`src/rtl/vu_commit_unit.sv`:
```
// vu_commit_unit: in-order commit tracker between the scalar issue path and
// the vector lanes. It records each issued instruction with its lane mask and
// collects per-lane commit pulses. An entry retires once every lane in its
// mask has committed, and then the scalar unit gets one registered commit
// pulse per instruction, in issue order.
module vu_commit_unit #(
  parameter int NUM_LANES   = 16,
  parameter int DEPTH       = 8,
  parameter int WIDTH_ISSUE = 7,
  parameter int WIDTH_CNT   = $clog2(DEPTH + 1)
) (
  input  logic                   clock,
  input  logic                   reset,
  input  logic                   I_Issue,
  input  logic [WIDTH_ISSUE-1:0] I_Issue_No,
  input  logic [NUM_LANES-1:0]   I_Lane_Mask,
  input  logic [NUM_LANES-1:0]   I_Lane_Commit,
  output logic                   O_Full,
  output logic                   O_Empty,
  output logic [WIDTH_CNT-1:0]   O_Count,
  output logic                   O_Commit,
  output logic [WIDTH_ISSUE-1:0] O_Commit_No,
  output logic [1:0]             O_Error
);

  localparam int PTR_W = $clog2(DEPTH);

  logic [PTR_W-1:0]       head;
  logic [PTR_W-1:0]       tail;
  logic [DEPTH-1:0]       valid;
  logic [WIDTH_ISSUE-1:0] issue_no [DEPTH];
  logic [NUM_LANES-1:0]   mask     [DEPTH];
  logic [NUM_LANES-1:0]   done     [DEPTH];

  logic [NUM_LANES-1:0]   done_set [DEPTH];
  logic [NUM_LANES-1:0]   lane_hit;
  logic [PTR_W-1:0]       slot;
  logic                   spurious;
  logic                   issue_ok;
  logic                   retire;
  logic [WIDTH_CNT-1:0]   count_next;

  // Per-lane search for the oldest outstanding entry still waiting on that
  // lane. Valid entries are contiguous from head, so the walk covers only
  // O_Count slots. An entry issued this cycle is not valid yet, so a commit
  // can reach it from the next cycle onwards.
  always_comb begin
    for (int unsigned e = 0; e < DEPTH; e++) begin
      done_set[e] = '0;
    end
    lane_hit = '0;
    slot     = '0;
    for (int unsigned l = 0; l < NUM_LANES; l++) begin
      for (int unsigned i = 0; i < DEPTH; i++) begin
        slot = PTR_W'(32'(head) + i);
        if (I_Lane_Commit[l] && !lane_hit[l] && (i < 32'(O_Count)) &&
            mask[slot][l] && !done[slot][l]) begin
          done_set[slot][l] = 1'b1;
          lane_hit[l]       = 1'b1;
        end
      end
    end
    spurious = |(I_Lane_Commit & ~lane_hit);
  end

  // Issue acceptance, head retire decision and next occupancy.
  always_comb begin
    issue_ok   = I_Issue && !O_Full;
    retire     = valid[head] && (done[head] == mask[head]);
    count_next = O_Count + WIDTH_CNT'(issue_ok) - WIDTH_CNT'(retire);
  end

  // Table storage, pointers, occupancy flags, commit pulse and sticky errors.
  always_ff @(posedge clock) begin
    if (reset) begin
      head        <= '0;
      tail        <= '0;
      valid       <= '0;
      O_Count     <= '0;
      O_Full      <= 1'b0;
      O_Empty     <= 1'b1;
      O_Commit    <= 1'b0;
      O_Commit_No <= '0;
      O_Error     <= '0;
    end else begin
      for (int unsigned e = 0; e < DEPTH; e++) begin
        done[e] <= done[e] | done_set[e];
      end
      // The tail slot is never valid when an issue is accepted, so this
      // later write of done takes priority over the OR update above.
      if (issue_ok) begin
        issue_no[tail] <= I_Issue_No;
        mask[tail]     <= I_Lane_Mask;
        done[tail]     <= '0;
        valid[tail]    <= 1'b1;
        tail           <= tail + 1'b1;
      end
      if (retire) begin
        valid[head] <= 1'b0;
        head        <= head + 1'b1;
        O_Commit    <= 1'b1;
        O_Commit_No <= issue_no[head];
      end else begin
        O_Commit    <= 1'b0;
      end
      O_Count    <= count_next;
      O_Full     <= (count_next == WIDTH_CNT'(DEPTH));
      O_Empty    <= (count_next == '0);
      O_Error[0] <= O_Error[0] | spurious;
      O_Error[1] <= O_Error[1] | (I_Issue && O_Full);
    end
  end

endmodule

```
`config.mk`:
```
export PLATFORM = ihp-sg13g2
export DESIGN_NAME = vu_commit_unit
export DESIGN_NICKNAME = d
export VERILOG_FILES = /design/src/rtl/vu_commit_unit.sv
export SDC_FILE = /design/constraint.sdc
export NUM_CORES = 1
export LEC_CHECK = 0
export BUFFER_PORTS_ARGS = -buffer_cell sg13g2_buf_2
export CORE_MARGIN = 17
export CORE_UTILIZATION = 46
export DETAILED_ROUTE_END_ITERATION = 6
export PLACE_DENSITY_LB_ADDON = 0.08
export SLEW_MARGIN = 20
export SYNTH_ARGS = -nofsm -noshare
export SYNTH_HDL_FRONTEND = slang
export SYNTH_SLANG_ARGS = --single-unit
```
`constraint.sdc`:
```
create_clock -name clock -period 2.4 [get_ports clock]
set_input_delay 0.24 -clock clock [delete_from_list [all_inputs] [get_ports clock]]
set_output_delay 0.24 -clock clock [all_outputs]
set_load 0.005 [all_outputs]
```
`ihp-sg13g2_excerpts/config.mk`:
```
# Some lines of ihp-sg13g2/config.mk
# A value set with ?= is a default, which the design's own settings replace.
export DONT_USE_CELLS += \
sg13g2_lgcp_1 \
sg13g2_sighold \
sg13g2_slgcp_1 \
sg13g2_dfrbp_2
export IO_PLACER_V ?= Metal2
export IO_PLACER_H ?= Metal3
export CORE_MARGIN ?= 17.5
export PLACE_DENSITY ?= 0.65
export MIN_ROUTING_LAYER    ?= Metal2
export MAX_ROUTING_LAYER    ?= Metal5
```
`ihp-sg13g2_excerpts/tech.lef`:
```
# Some lines of ihp-sg13g2/lef/sg13g2_tech.lef
LAYER Metal1
  TYPE ROUTING ;
  DIRECTION HORIZONTAL ;
  PITCH 0.42 ;
  WIDTH 0.16 ;
END Metal1
LAYER Metal2
  TYPE ROUTING ;
  DIRECTION VERTICAL ;
  PITCH 0.48 ;
  WIDTH 0.20 ;
END Metal2
LAYER Metal3
  TYPE ROUTING ;
  DIRECTION HORIZONTAL ;
  PITCH 0.42 ;
  WIDTH 0.20 ;
END Metal3
LAYER Metal4
  TYPE ROUTING ;
  DIRECTION VERTICAL ;
  PITCH 0.48 ;
  WIDTH 0.20 ;
END Metal4
LAYER Metal5
  TYPE ROUTING ;
  DIRECTION HORIZONTAL ;
  PITCH 0.42 ;
  WIDTH 0.20 ;
END Metal5
# Some lines of ihp-sg13g2/lef/sg13g2_stdcell.lef
SITE CoreSite
  CLASS CORE ;
  SIZE 0.48 BY 3.78 ;
END CoreSite
```
`ihp-sg13g2_excerpts/setRC.tcl`:
```
# Some lines of ihp-sg13g2/setRC.tcl
# Resistance in kohm and capacitance in pF, per um of wire. Final timing uses extracted values instead.
set_layer_rc -layer Metal2 -resistance 2.53519E-03 -capacitance 1.69121E-04
set_layer_rc -layer Metal3 -resistance 1.54329E-03 -capacitance 1.82832E-04
set_layer_rc -layer Metal4 -resistance 6.31424E-04 -capacitance 1.66454E-04
set_layer_rc -layer Metal5 -resistance 6.84051E-04 -capacitance 8.57431E-05
set_wire_rc -signal -resistance 2.07259E-03 -capacitance 1.73072E-04
set_wire_rc -clock -resistance 2.48603E-03 -capacitance 1.44812E-04
```
`ihp-sg13g2_excerpts/cells.lib`:
```
/* Excerpt of the cell library that the flow read, with its values unchanged. Cells: for some kinds
   of gate, the type with the most total area after synthesis of the first run. It also covers part
   of the worst setup path after synthesis of the first run. Delay tables are given for some arcs of
   that path, cut to the rows and columns near its slews and loads. Everything else is left out. */
/* ihp-sg13g2/lib/sg13g2_stdcell_typ_1p20V_25C.lib */
library (sg13g2_stdcell_typ_1p20V_25C) {
  delay_model : table_lookup;
  capacitive_load_unit (1,pf);
  leakage_power_unit : "1pW";
  time_unit : "1ns";
  voltage_unit : "1V";
  nom_temperature : 25;
  nom_voltage : 1.2;
  operating_conditions (sg13g2_stdcell_typ_1p20V_25C) {
    process : 1;
    temperature : 25;
    voltage : 1.2;
  }
  lu_table_template (TIMING_DELAY_7x7ds1) {
    variable_1 : input_net_transition;
    variable_2 : total_output_net_capacitance;
  }
  cell (sg13g2_a221oi_1) {
    area : 14.5152;
    cell_leakage_power : 157.856;
    pin (Y) {
      direction : "output";
      function : "!((A1*A2)+(B1*B2)+C1)";
    }
    pin (A1) {
      direction : "input";
      capacitance : 0.00296655;
    }
    pin (A2) {
      direction : "input";
      capacitance : 0.00300247;
    }
    pin (B1) {
      direction : "input";
      capacitance : 0.00292453;
    }
    pin (B2) {
      direction : "input";
      capacitance : 0.00302059;
    }
    pin (C1) {
      direction : "input";
      capacitance : 0.0028559;
    }
  }
  cell (sg13g2_and2_1) {
    area : 9.072;
    pin (X) {
      direction : "output";
      function : "(A*B)";
      timing () {
        related_pin : "A";
        timing_sense : positive_unate;
        timing_type : combinational;
        cell_rise (TIMING_DELAY_7x7ds1) {
          index_1 ("0.0186, 0.0966, 0.174");
          index_2 ("0.001, 0.0234");
          values ( \
            "0.0662975, 0.135082", \
            "0.0984872, 0.168245", \
            "0.119611, 0.190195" \
          );
        }
      }
    }
    pin (A) {
      direction : "input";
      capacitance : 0.00254256;
    }
    pin (B) {
      direction : "input";
      capacitance : 0.00253612;
    }
  }
  cell (sg13g2_buf_1) {
    area : 7.2576;
    pin (X) {
      direction : "output";
      function : "A";
      timing () {
        related_pin : "A";
        timing_sense : positive_unate;
        timing_type : combinational;
        cell_fall (TIMING_DELAY_7x7ds1) {
          index_1 ("0.0186, 0.0966, 0.174");
          index_2 ("0.001, 0.0234");
          values ( \
            "0.0526983, 0.107891", \
            "0.0854813, 0.142136", \
            "0.105421, 0.163464" \
          );
        }
      }
    }
    pin (A) {
      direction : "input";
      capacitance : 0.00226339;
    }
  }
  cell (sg13g2_buf_8) {
    area : 23.5872;
    pin (X) {
      direction : "output";
      function : "A";
      timing () {
        related_pin : "A";
        timing_sense : positive_unate;
        timing_type : combinational;
        cell_rise (TIMING_DELAY_7x7ds1) {
          index_1 ("0.0186, 0.0966");
          index_2 ("0.001, 0.1872");
          values ( \
            "0.0558704, 0.128711", \
            "0.0936785, 0.167695" \
          );
        }
      }
    }
    pin (A) {
      direction : "input";
      capacitance : 0.00856578;
    }
  }
  cell (sg13g2_dfrbpq_1) {
    area : 48.9888;
    cell_leakage_power : 510.516;
    pin (Q) {
      direction : "output";
      function : "IQ";
      timing () {
        related_pin : "CLK";
        timing_sense : non_unate;
        timing_type : rising_edge;
        cell_rise (TIMING_DELAY_7x7ds1) {
          index_1 ("0.0186, 0.0966, 0.174");
          index_2 ("0.001, 0.0234, 0.039");
          values ( \
            "0.156312, 0.221556, 0.264872", \
            "0.193883, 0.259702, 0.303134", \
            "0.219552, 0.28525, 0.328671" \
          );
        }
      }
    }
    pin (CLK) {
      direction : "input";
      capacitance : 0.00276968;
    }
    pin (D) {
      direction : "input";
      capacitance : 0.00141962;
    }
    pin (RESET_B) {
      direction : "input";
      capacitance : 0.00508666;
    }
    ff (IQ,IQN) {
      clear : "RESET_B'";
      clocked_on : "CLK";
      next_state : "D";
    }
  }
  cell (sg13g2_mux2_1) {
    area : 18.144;
    cell_leakage_power : 246.339;
    pin (X) {
      direction : "output";
      function : "(!S*A0)+(S*A1)";
      timing () {
        related_pin : "A1";
        timing_sense : positive_unate;
        timing_type : combinational;
        cell_fall (TIMING_DELAY_7x7ds1) {
          index_1 ("0.0186, 0.0966");
          index_2 ("0.001, 0.0234");
          values ( \
            "0.0969935, 0.171768", \
            "0.128675, 0.204437" \
          );
        }
      }
    }
    pin (A0) {
      direction : "input";
      capacitance : 0.00278055;
    }
    pin (A1) {
      direction : "input";
      capacitance : 0.00288461;
    }
    pin (S) {
      direction : "input";
      capacitance : 0.00505031;
    }
  }
  cell (sg13g2_nor2b_1) {
    area : 9.072;
    pin (Y) {
      direction : "output";
      function : "!(A+!B_N)";
      timing () {
        related_pin : "B_N";
        timing_sense : positive_unate;
        timing_type : combinational;
        cell_fall (TIMING_DELAY_7x7ds1) {
          index_1 ("0.0186, 0.0966");
          index_2 ("0.001, 0.0234, 0.039");
          values ( \
            "0.0589287, 0.112919, 0.147915", \
            "0.0923238, 0.147495, 0.182569" \
          );
        }
      }
    }
    pin (A) {
      direction : "input";
      capacitance : 0.00292348;
    }
    pin (B_N) {
      direction : "input";
      capacitance : 0.00226593;
    }
  }
  cell (sg13g2_or4_1) {
    area : 14.5152;
    pin (X) {
      direction : "output";
      function : "(A+B+C+D)";
      timing () {
        related_pin : "D";
        timing_sense : positive_unate;
        timing_type : combinational;
        cell_fall (TIMING_DELAY_7x7ds1) {
          index_1 ("0.0186, 0.0966, 0.174");
          index_2 ("0.001, 0.0234, 0.039");
          values ( \
            "0.140717, 0.227439, 0.269335", \
            "0.166576, 0.253652, 0.295168", \
            "0.190548, 0.278023, 0.319844" \
          );
        }
      }
    }
    pin (A) {
      direction : "input";
      capacitance : 0.00258785;
    }
    pin (B) {
      direction : "input";
      capacitance : 0.00249715;
    }
    pin (C) {
      direction : "input";
      capacitance : 0.00246439;
    }
    pin (D) {
      direction : "input";
      capacitance : 0.00238229;
    }
  }
}
```
# Cells and area after synthesis of the first run, for the excerpt's cell types

Instances and area:

| library cell                  | number | total area (µm²) |
|---|---|---|
| dfrbpq_1                      | 345    | 16901.1 |
| mux2_1                        | 430    | 7801.9 |
| a221oi_1                      | 299    | 4340.0 |
| buf_1                         | 444    | 3222.4 |
| nor2b_1                       | 157    | 1424.3 |
| buf_8                         | 38     | 896.3 |
| and2_1                        | 86     | 780.2 |
| or4_1                         | 6      | 87.1 |
| types not in the excerpt (32) | 2293   | 26578.3 |
| total                         | 4098   | 62031.7 |

# Cell delays on the worst setup path before layout of the first run

No wires, ideal clock.

Path kind: flip-flop to flip-flop
Clock arrival at the launching flip-flop: 0.0000 ns

Arc by arc:

| library cell | pins   | transitions | input slew (ns) | load capacitance (pF) | cell delay (ns) |
|---|---|---|---|---|---|
| dfrbpq_1     | CLK->Q | rise->rise  | 0.0000          | 0.0087                | 0.1698 |
| buf_8        | A->X   | rise->rise  | 0.0467          | 0.0508                | 0.0891 |
| buf_8        | A->X   | rise->rise  | 0.0395          | 0.0877                | 0.1001 |
| mux4_1       | S0->X  | rise->fall  | 0.0569          | 0.0028                | 0.2210 |
| mux2_1       | A1->X  | fall->fall  | 0.0381          | 0.0051                | 0.1186 |
| nor2b_1      | B_N->Y | fall->fall  | 0.0415          | 0.0022                | 0.0717 |
| buf_1        | A->X   | fall->fall  | 0.0222          | 0.0168                | 0.0930 |
| or4_1        | A->X   | fall->fall  | 0.0604          | 0.0023                | 0.2053 |
| or4_1        | D->X   | fall->fall  | 0.0398          | 0.0027                | 0.1545 |
| nor4_1       | D->Y   | fall->rise  | 0.0413          | 0.0039                | 0.1128 |
| buf_4        | A->X   | rise->rise  | 0.1295          | 0.0382                | 0.1564 |
| mux2_1       | S->X   | rise->fall  | 0.0582          | 0.0101                | 0.1823 |
| mux2_1       | S->X   | fall->rise  | 0.0555          | 0.0040                | 0.1404 |
| and2_1       | A->X   | rise->rise  | 0.0369          | 0.0014                | 0.0751 |

Arrival: 1.8901 ns
Data required time: 2.2837 ns
Slack: 0.3936 ns

==> results of run 1 <==
-- critical path: cells and delay by family (launching register included) --
kind,cells,cell delay (ps)
compound gates,2,150
buf+inv,7,710
flops,1,280
mux,2,350
simple gates,5,800
-- power breakdown --
group / internal, W / switching, W
registers: 0.00881 / 0.000694
clock network: 0.00351 / 0.00197
logic: 0.00167 / 0.00167
-- layer usage --
metal   vias to the layer above  wire length, µm
Metal1                    16000                -
Metal2                    17000            86600
Metal3                     2127            97400
Metal4                      117            16400
Metal5                        -             1580
-- what timing repair did --
item                       in CTS  in global routing
gates resized for setup        24                 69
setup endpoints to repair      60                127
pin swaps                      10                 36
setup buffers                   7                 32
-- kinds of logic after synthesis --
group,count (synthesis),share of synthesized area (%)
AOI/OAI and AO/OA,906,16.8
other,1,0.0117
xor gates and xnor gates,25,0.585
muxes,615,23.9
DFF,345,27.2
buffers and inverters,889,12.5
and+or+nand+nor,1317,19.0
-- cell usage in the layout (no fill, tap or decap), types with 12 or more instances in the layout --
cell and count:
dfrbpq_1 341, a21o_1 45, inv_1 175, buf_1 536, or2_1 34, nor3_2 14, buf_8 66, and2_1 82
buf_16 62, a221oi_1 299, nor4_1 20, xnor2_1 13, o21ai_1 206, a22oi_1 214, mux4_1 184, and4_1 40
nand3_1 74, nand2_1 268, tiehi 345, nor2b_1 150, buf_4 47, nand3b_1 18, nand2b_1 132, nand4_1 56
nor4_2 12, and3_1 37, mux2_1 430, xor2_1 12, a21oi_1 138, nor3_1 82, nor2_1 259, buf_2 196
-- final timing paths --
kind                                       startpoint               endpoint  slack, ps  depth (start not counted)
worst max-delay path                         register               register         -9                         16
worst min-delay path                          I_Issue  O_Error[1]$_SDFF_PP0_        150                          3
worst max register to register               register               register         -9                         16
worst min register to register  O_Error[1]$_SDFF_PP0_  O_Error[1]$_SDFF_PP0_        310                          2
-- flip-flops by register name, indices dropped and copies added, names as in the netlist, 3 cells and up, named ones only --
| name | cells |
|---|---|
| O_Commit_No | 7 |
| O_Count | 4 |
| done | 128 |
| head | 3 |
| issue_no | 56 |
| mask | 128 |
| tail | 3 |
| valid | 8 |
-- area by class of cell --
class / count / share of cell area (%)
multi-input cells: 2863 / 54.6
flip-flops and latches: 345 / 24.6
repair buffers: 849 / 11.8
clock buffers: 58 / 3.83
tie cells: 345 / 3.64
inverters: 179 / 1.46
diodes: 4 / 0.0317
clock inverters: 1 / 0.00792
-- stage by stage --
| step | setup TNS [ps] | utilization (%) | hold slack (ps) | power [W] | instance area, µm² |
|---|---|---|---|---|---|
| 4_1_cts | 0 | 51.2 | 79.7 | 0.0182 | 68100 |
| 3_5_place_dp | -8030 | 49.0 | 300 | 0.0127 | 65200 |
| 3_3_place_gp | -6990 | 49.0 | 298 | 0.0127 | 65200 |
| 5_1_grt | -1090 | 51.6 | 83.8 | 0.0189 | 68700 |
| 2_1_floorplan | 0 | - | 269 | 0.0117 | 64500 |
| 6_report | -18.4 | 51.6 | 151 | 0.0183 | 68700 |
==> impl_metrics.toml, run 1 <==
[detailed_routing]
antenna_left = 0
wl_per_cell_um = 43.5
first_pass_iters = 6
drt_wl_total_um = 202000
drc = 0
vias = 35200
drtIter0Drc = 3374
avgViaCountPerCell = 7.58

[worst_setup_path]
slowest_delay_ps = 280
critPathKind = "register to register"
critPathArrivalTime_ps = 2600
critPathMaxFanout = 8
path_cells = "buf_16, buf_8, buf_8, mux4_1, mux2_1, nor2b_2, or4_1, or4_1, nor4_2, buf_8, buf_1, buf_8, a21oi_1, a21oi_1, nor2_1, buf_2"
slowest_stage = "dfrbpq_2"
worstPathRequired_ps = 2590
crit_top_cell = "buf_8"
cp-end-kind = "register"
startpoint_type = "register"

[clock_tree]
holdBufCountCts = 0
clock-root-buffer = "buf_16"
tritoncts = "done"
cts_htree_levels = 3
clock_latency_ps = 300
cts.sinks = 345
cts_made_buffers = 53
cts.path.max_buffers = 3
cts.clk_slew.worst_paths_ps = 30

[placement]
dp_hpwl_um = 160000
dp.cells = 4543
place_congestion = 0.581
pre_cts_ws_ps = -310
port_buffers = 57

[die]
taps = 0
dieWidth_um = 401
core-area_mm2 = 0.133
die_height_um = 401
num_rows = 96
initial_core_util_pct = 46.6
dieArea_mm2 = 0.161
io_pins = 58

[layout]
fillers = 7724
nNetsFinal = 4678
multi_input_area_mm2 = 0.0375
drive_above_1_share_pct = 9.42
fin_cells = 4644
regArea_mm2 = 0.0169
syn_to_final_growth_pct = 10.8

[pwr]
power.leakage_nw = 4370
ir_drop_mv = 8.55
power_density_mw_per_mm2 = 267

[logic_synthesis]
synth_area_per_cell_um2 = 15.1
syn_inst = 4098
synth.most_common_cell = "buf_1"
ys_ff_latch = 345
yosysUniqueCellTypes = 40
synthTopCellsByArea = "dfrbpq_1 27%, mux2_1 13%, mux4_1 11%, a221oi_1 7.0%, buf_1 5.2%"
synth_flop_cell = "dfrbpq_1"
syn_area_mm2 = 0.0620
yosysSeqAreaShare_pct = 27.2
yosysTopAreaCell = "dfrbpq_1"
synth.top_cells.by_count = "444 x buf_1, 430 x mux2_1, 345 x dfrbpq_1"
synth_top_area_share_pct = 27.2
synth_warnings = 1

[run_status]
violations = "setup timing"
status = "finished with violations"

[timing]
slew_violations = 0
worst_pin_slew_ps = 630
fin_crit_sh_pct = 100
hold_viol_final = 0
rsz0062_at_grt = "yes"
clock.fmax_mhz = 415
report.final.setup_viol = 2
fin_skew_ps = 12.1
maxSlewHeadroom_pct = 74.9
drv_fanout = 0
setup_slack_ps = -9.18
period_needed_ps = 2410

[global_route]
grt_max_degree = 9
grt_pass1_vias = 33800
metal3_usage_pct = 27.7
grtUsageTotal_pct = 15.8
grt_use_metal2_pct = 34.7
antenna_found_initial = 4
grtUsagemetal4_pct = 1.12
grt_pass1_wl_um = 283000
busiest_layer = "Metal2"
gr-total-overflow = 0

[job]
cap_violations = 0

[worst_hold_path]
holdCritPathClass = "primary input to register"
(Power assumes the default switching activity.)
==> run 2, diff against run 1 <==
- SETUP_SLACK_MARGIN: unset -> 0.15
==> impl_metrics.toml, run 2 (synthesized netlist as in run 1, its figures left out) <==
[run_status]
status = "finished with violations"
violations = "setup timing"

[timing]
setup_slack_ps = -65.7
clock.fmax_mhz = 406
maxSlewHeadroom_pct = 75.4
hold_viol_final = 0
slew_violations = 0
fin_skew_ps = 12.5
fin_crit_sh_pct = 103
rsz0062_at_grt = "yes"
report.final.setup_viol = 11
worst_pin_slew_ps = 618
drv_fanout = 0
period_needed_ps = 2470

[layout]
nNetsFinal = 4752
reg_top3 = "done (128), mask (128), issue_no (56)"
layout_common_cells = "537 x buf_1, 427 x mux2_1, 345 x tiehi, 340 x dfrbpq_1, 299 x a221oi_1"
drive_above_1_share_pct = 12.0
syn_to_final_growth_pct = 12.9
fin_cells = 4718
mostFrequentLayoutCell = "buf_1"

[detailed_routing]
first_pass_iters = 6
route.metal4.wl_um = 16300
drt_wl_total_um = 203000
drtIter0Drc = 3536
vias = 35400
dr.max_layer_used = "Metal5"
wl_per_cell_um = 43.0
metal2Wirelength_um = 87900
antenna_left = 0
metal3WireLength_um = 97300
avgViaCountPerCell = 7.50
drc = 0

[placement]
place_congestion = 0.581
port_buffers = 57
dp_hpwl_um = 160000
dp.cells = 4543

[pwr]
totalPowerFinal_w = 0.0184
p_int_w = 0.0140
p_switching_w = 0.00435
swShare_pct = 23.7
power_density_mw_per_mm2 = 263
power.leakage_nw = 4320
seq_power_share_pct = 51.7
pwr-share-clk_pct = 29.9
ir_drop_mv = 5.82
p_comb_share_pct = 18.4

[worst_setup_path]
slowest_stage = "dfrbpq_2"
critPathKind = "register to register"
critPathArrivalTime_ps = 2660
startpoint_type = "register"
crit_top_cell = "buf_8"
worstPathRequired_ps = 2590
critPathMaxFanout = 8
cp-end-kind = "register"
slowest_delay_ps = 280
path_cells = "buf_8, buf_4, mux4_1, mux2_1, nor2b_1, or4_1, or4_1, nor4_2, buf_8, buf_1, buf_8, a21oi_1, a21oi_1, nor2_1, buf_2"

[die]
dieWidth_um = 401
die_height_um = 401
taps = 0
initial_core_util_pct = 46.6
core-area_mm2 = 0.133
dieArea_mm2 = 0.161
num_rows = 96
io_pins = 58

[worst_hold_path]
holdCritPathClass = "primary input to register"

[clock_tree]
clock_latency_ps = 300
cts_htree_levels = 3
cts.sinks = 345
tritoncts = "done"
cts.clk_slew.worst_paths_ps = 30
cts_made_buffers = 53
holdBufCountCts = 0
cts.path.max_buffers = 3
clock-root-buffer = "buf_16"

[global_route]
grtUsageTotal_pct = 15.8
grt_pass1_vias = 33900
grt_pass1_wl_um = 284000
antenna_found_initial = 4
gr-total-overflow = 0
grt_max_degree = 9

[job]
cap_violations = 0
## run 2: cell types whose count changed in the layout (fill, tap and decap cells not counted), moves of 6 or more
| cell | previous run | this run |
|---|---|---|
| nand2_1 | 268 | 262 |
| nor2_1 | 259 | 251 |
| a21oi_2 | 4 | 12 |
| a21oi_1 | 138 | 130 |
| buf_4 | 47 | 68 |
| nor3_2 | 14 | 26 |
| buf_2 | 196 | 234 |
| nand2_2 | 1 | 7 |
| nor3_1 | 82 | 70 |
| nor2_2 | 10 | 18 |
| buf_8 | 66 | 77 |
## run 2: area by class of cell
class	instances	area, µm²
clock buffers	58	2630
repair buffers	923	9140
diodes	4	21.8
fillers	7655	63100
clock inverters	1	5.44
flip-flops and latches	345	16900
tie cells	345	2500
inverters	179	1010
multi-input cells	2863	37800
## run 2: repair_timing
item,CTS,global route
cloned,0,0
resized for setup,73,186
setup buffers,25,87
endpoints found under the setup margin,133,155
pin swaps,25,90
## run 2: worst paths after layout
check,cells after the start,slack (ps),from,endpoint
worst max-delay path,15,-70,register,register
worst min-delay path,3,150,I_Issue,O_Error[1]$_SDFF_PP0_
worst max register to register,15,-70,register,register
worst min register to register,2,310,O_Error[1]$_SDFF_PP0_,O_Error[1]$_SDFF_PP0_
## run 2: metal layers
metal,up-vias,GRT usage [%]
Metal5,-,0.296
Metal2,17000,34.7
Metal1,16100,-
Metal3,2106,27.7
Metal4,106,1.15
## run 2: power by group through the flow
| stage | Combinational [W] | Clock, W | Sequential [W] |
|---|---|---|---|
| CTS | 0.00324 | 0.00549 | 0.00948 |
| global placement | 0.00318 | 0 | 0.00955 |
| detailed placement | 0.00318 | 0 | 0.00954 |
| finish | 0.00339 | 0.00549 | 0.00950 |
| global route | 0.00362 | 0.00572 | 0.00957 |
| floorplan | 0.00269 | 0 | 0.00905 |
## run 2: stage by stage
stage	TNS, ps	setup WS, ps	hold slack [ps]	utilization [%]	cell area, µm²
after floorplan	0	394	269	-	64500
after global placement	-6990	-338	298	49.0	65200
after detailed placement	-8030	-310	300	49.0	65200
after CTS	-5.46	-5.46	79.7	51.4	68400
after global routing	-1720	-133	83.8	52.6	70000
final	-454	-65.7	150	52.6	70000
## run 2: critical path, delay by kind of cell (launching register included)
| family | cells | cell delay, ps |
|---|---|---|
| AOI/OAI and AO/OA | 2 | 150 |
| buffers and inverters | 6 | 700 |
| DFF | 1 | 280 |
| muxes | 2 | 400 |
| and+or+nand+nor | 5 | 820 |
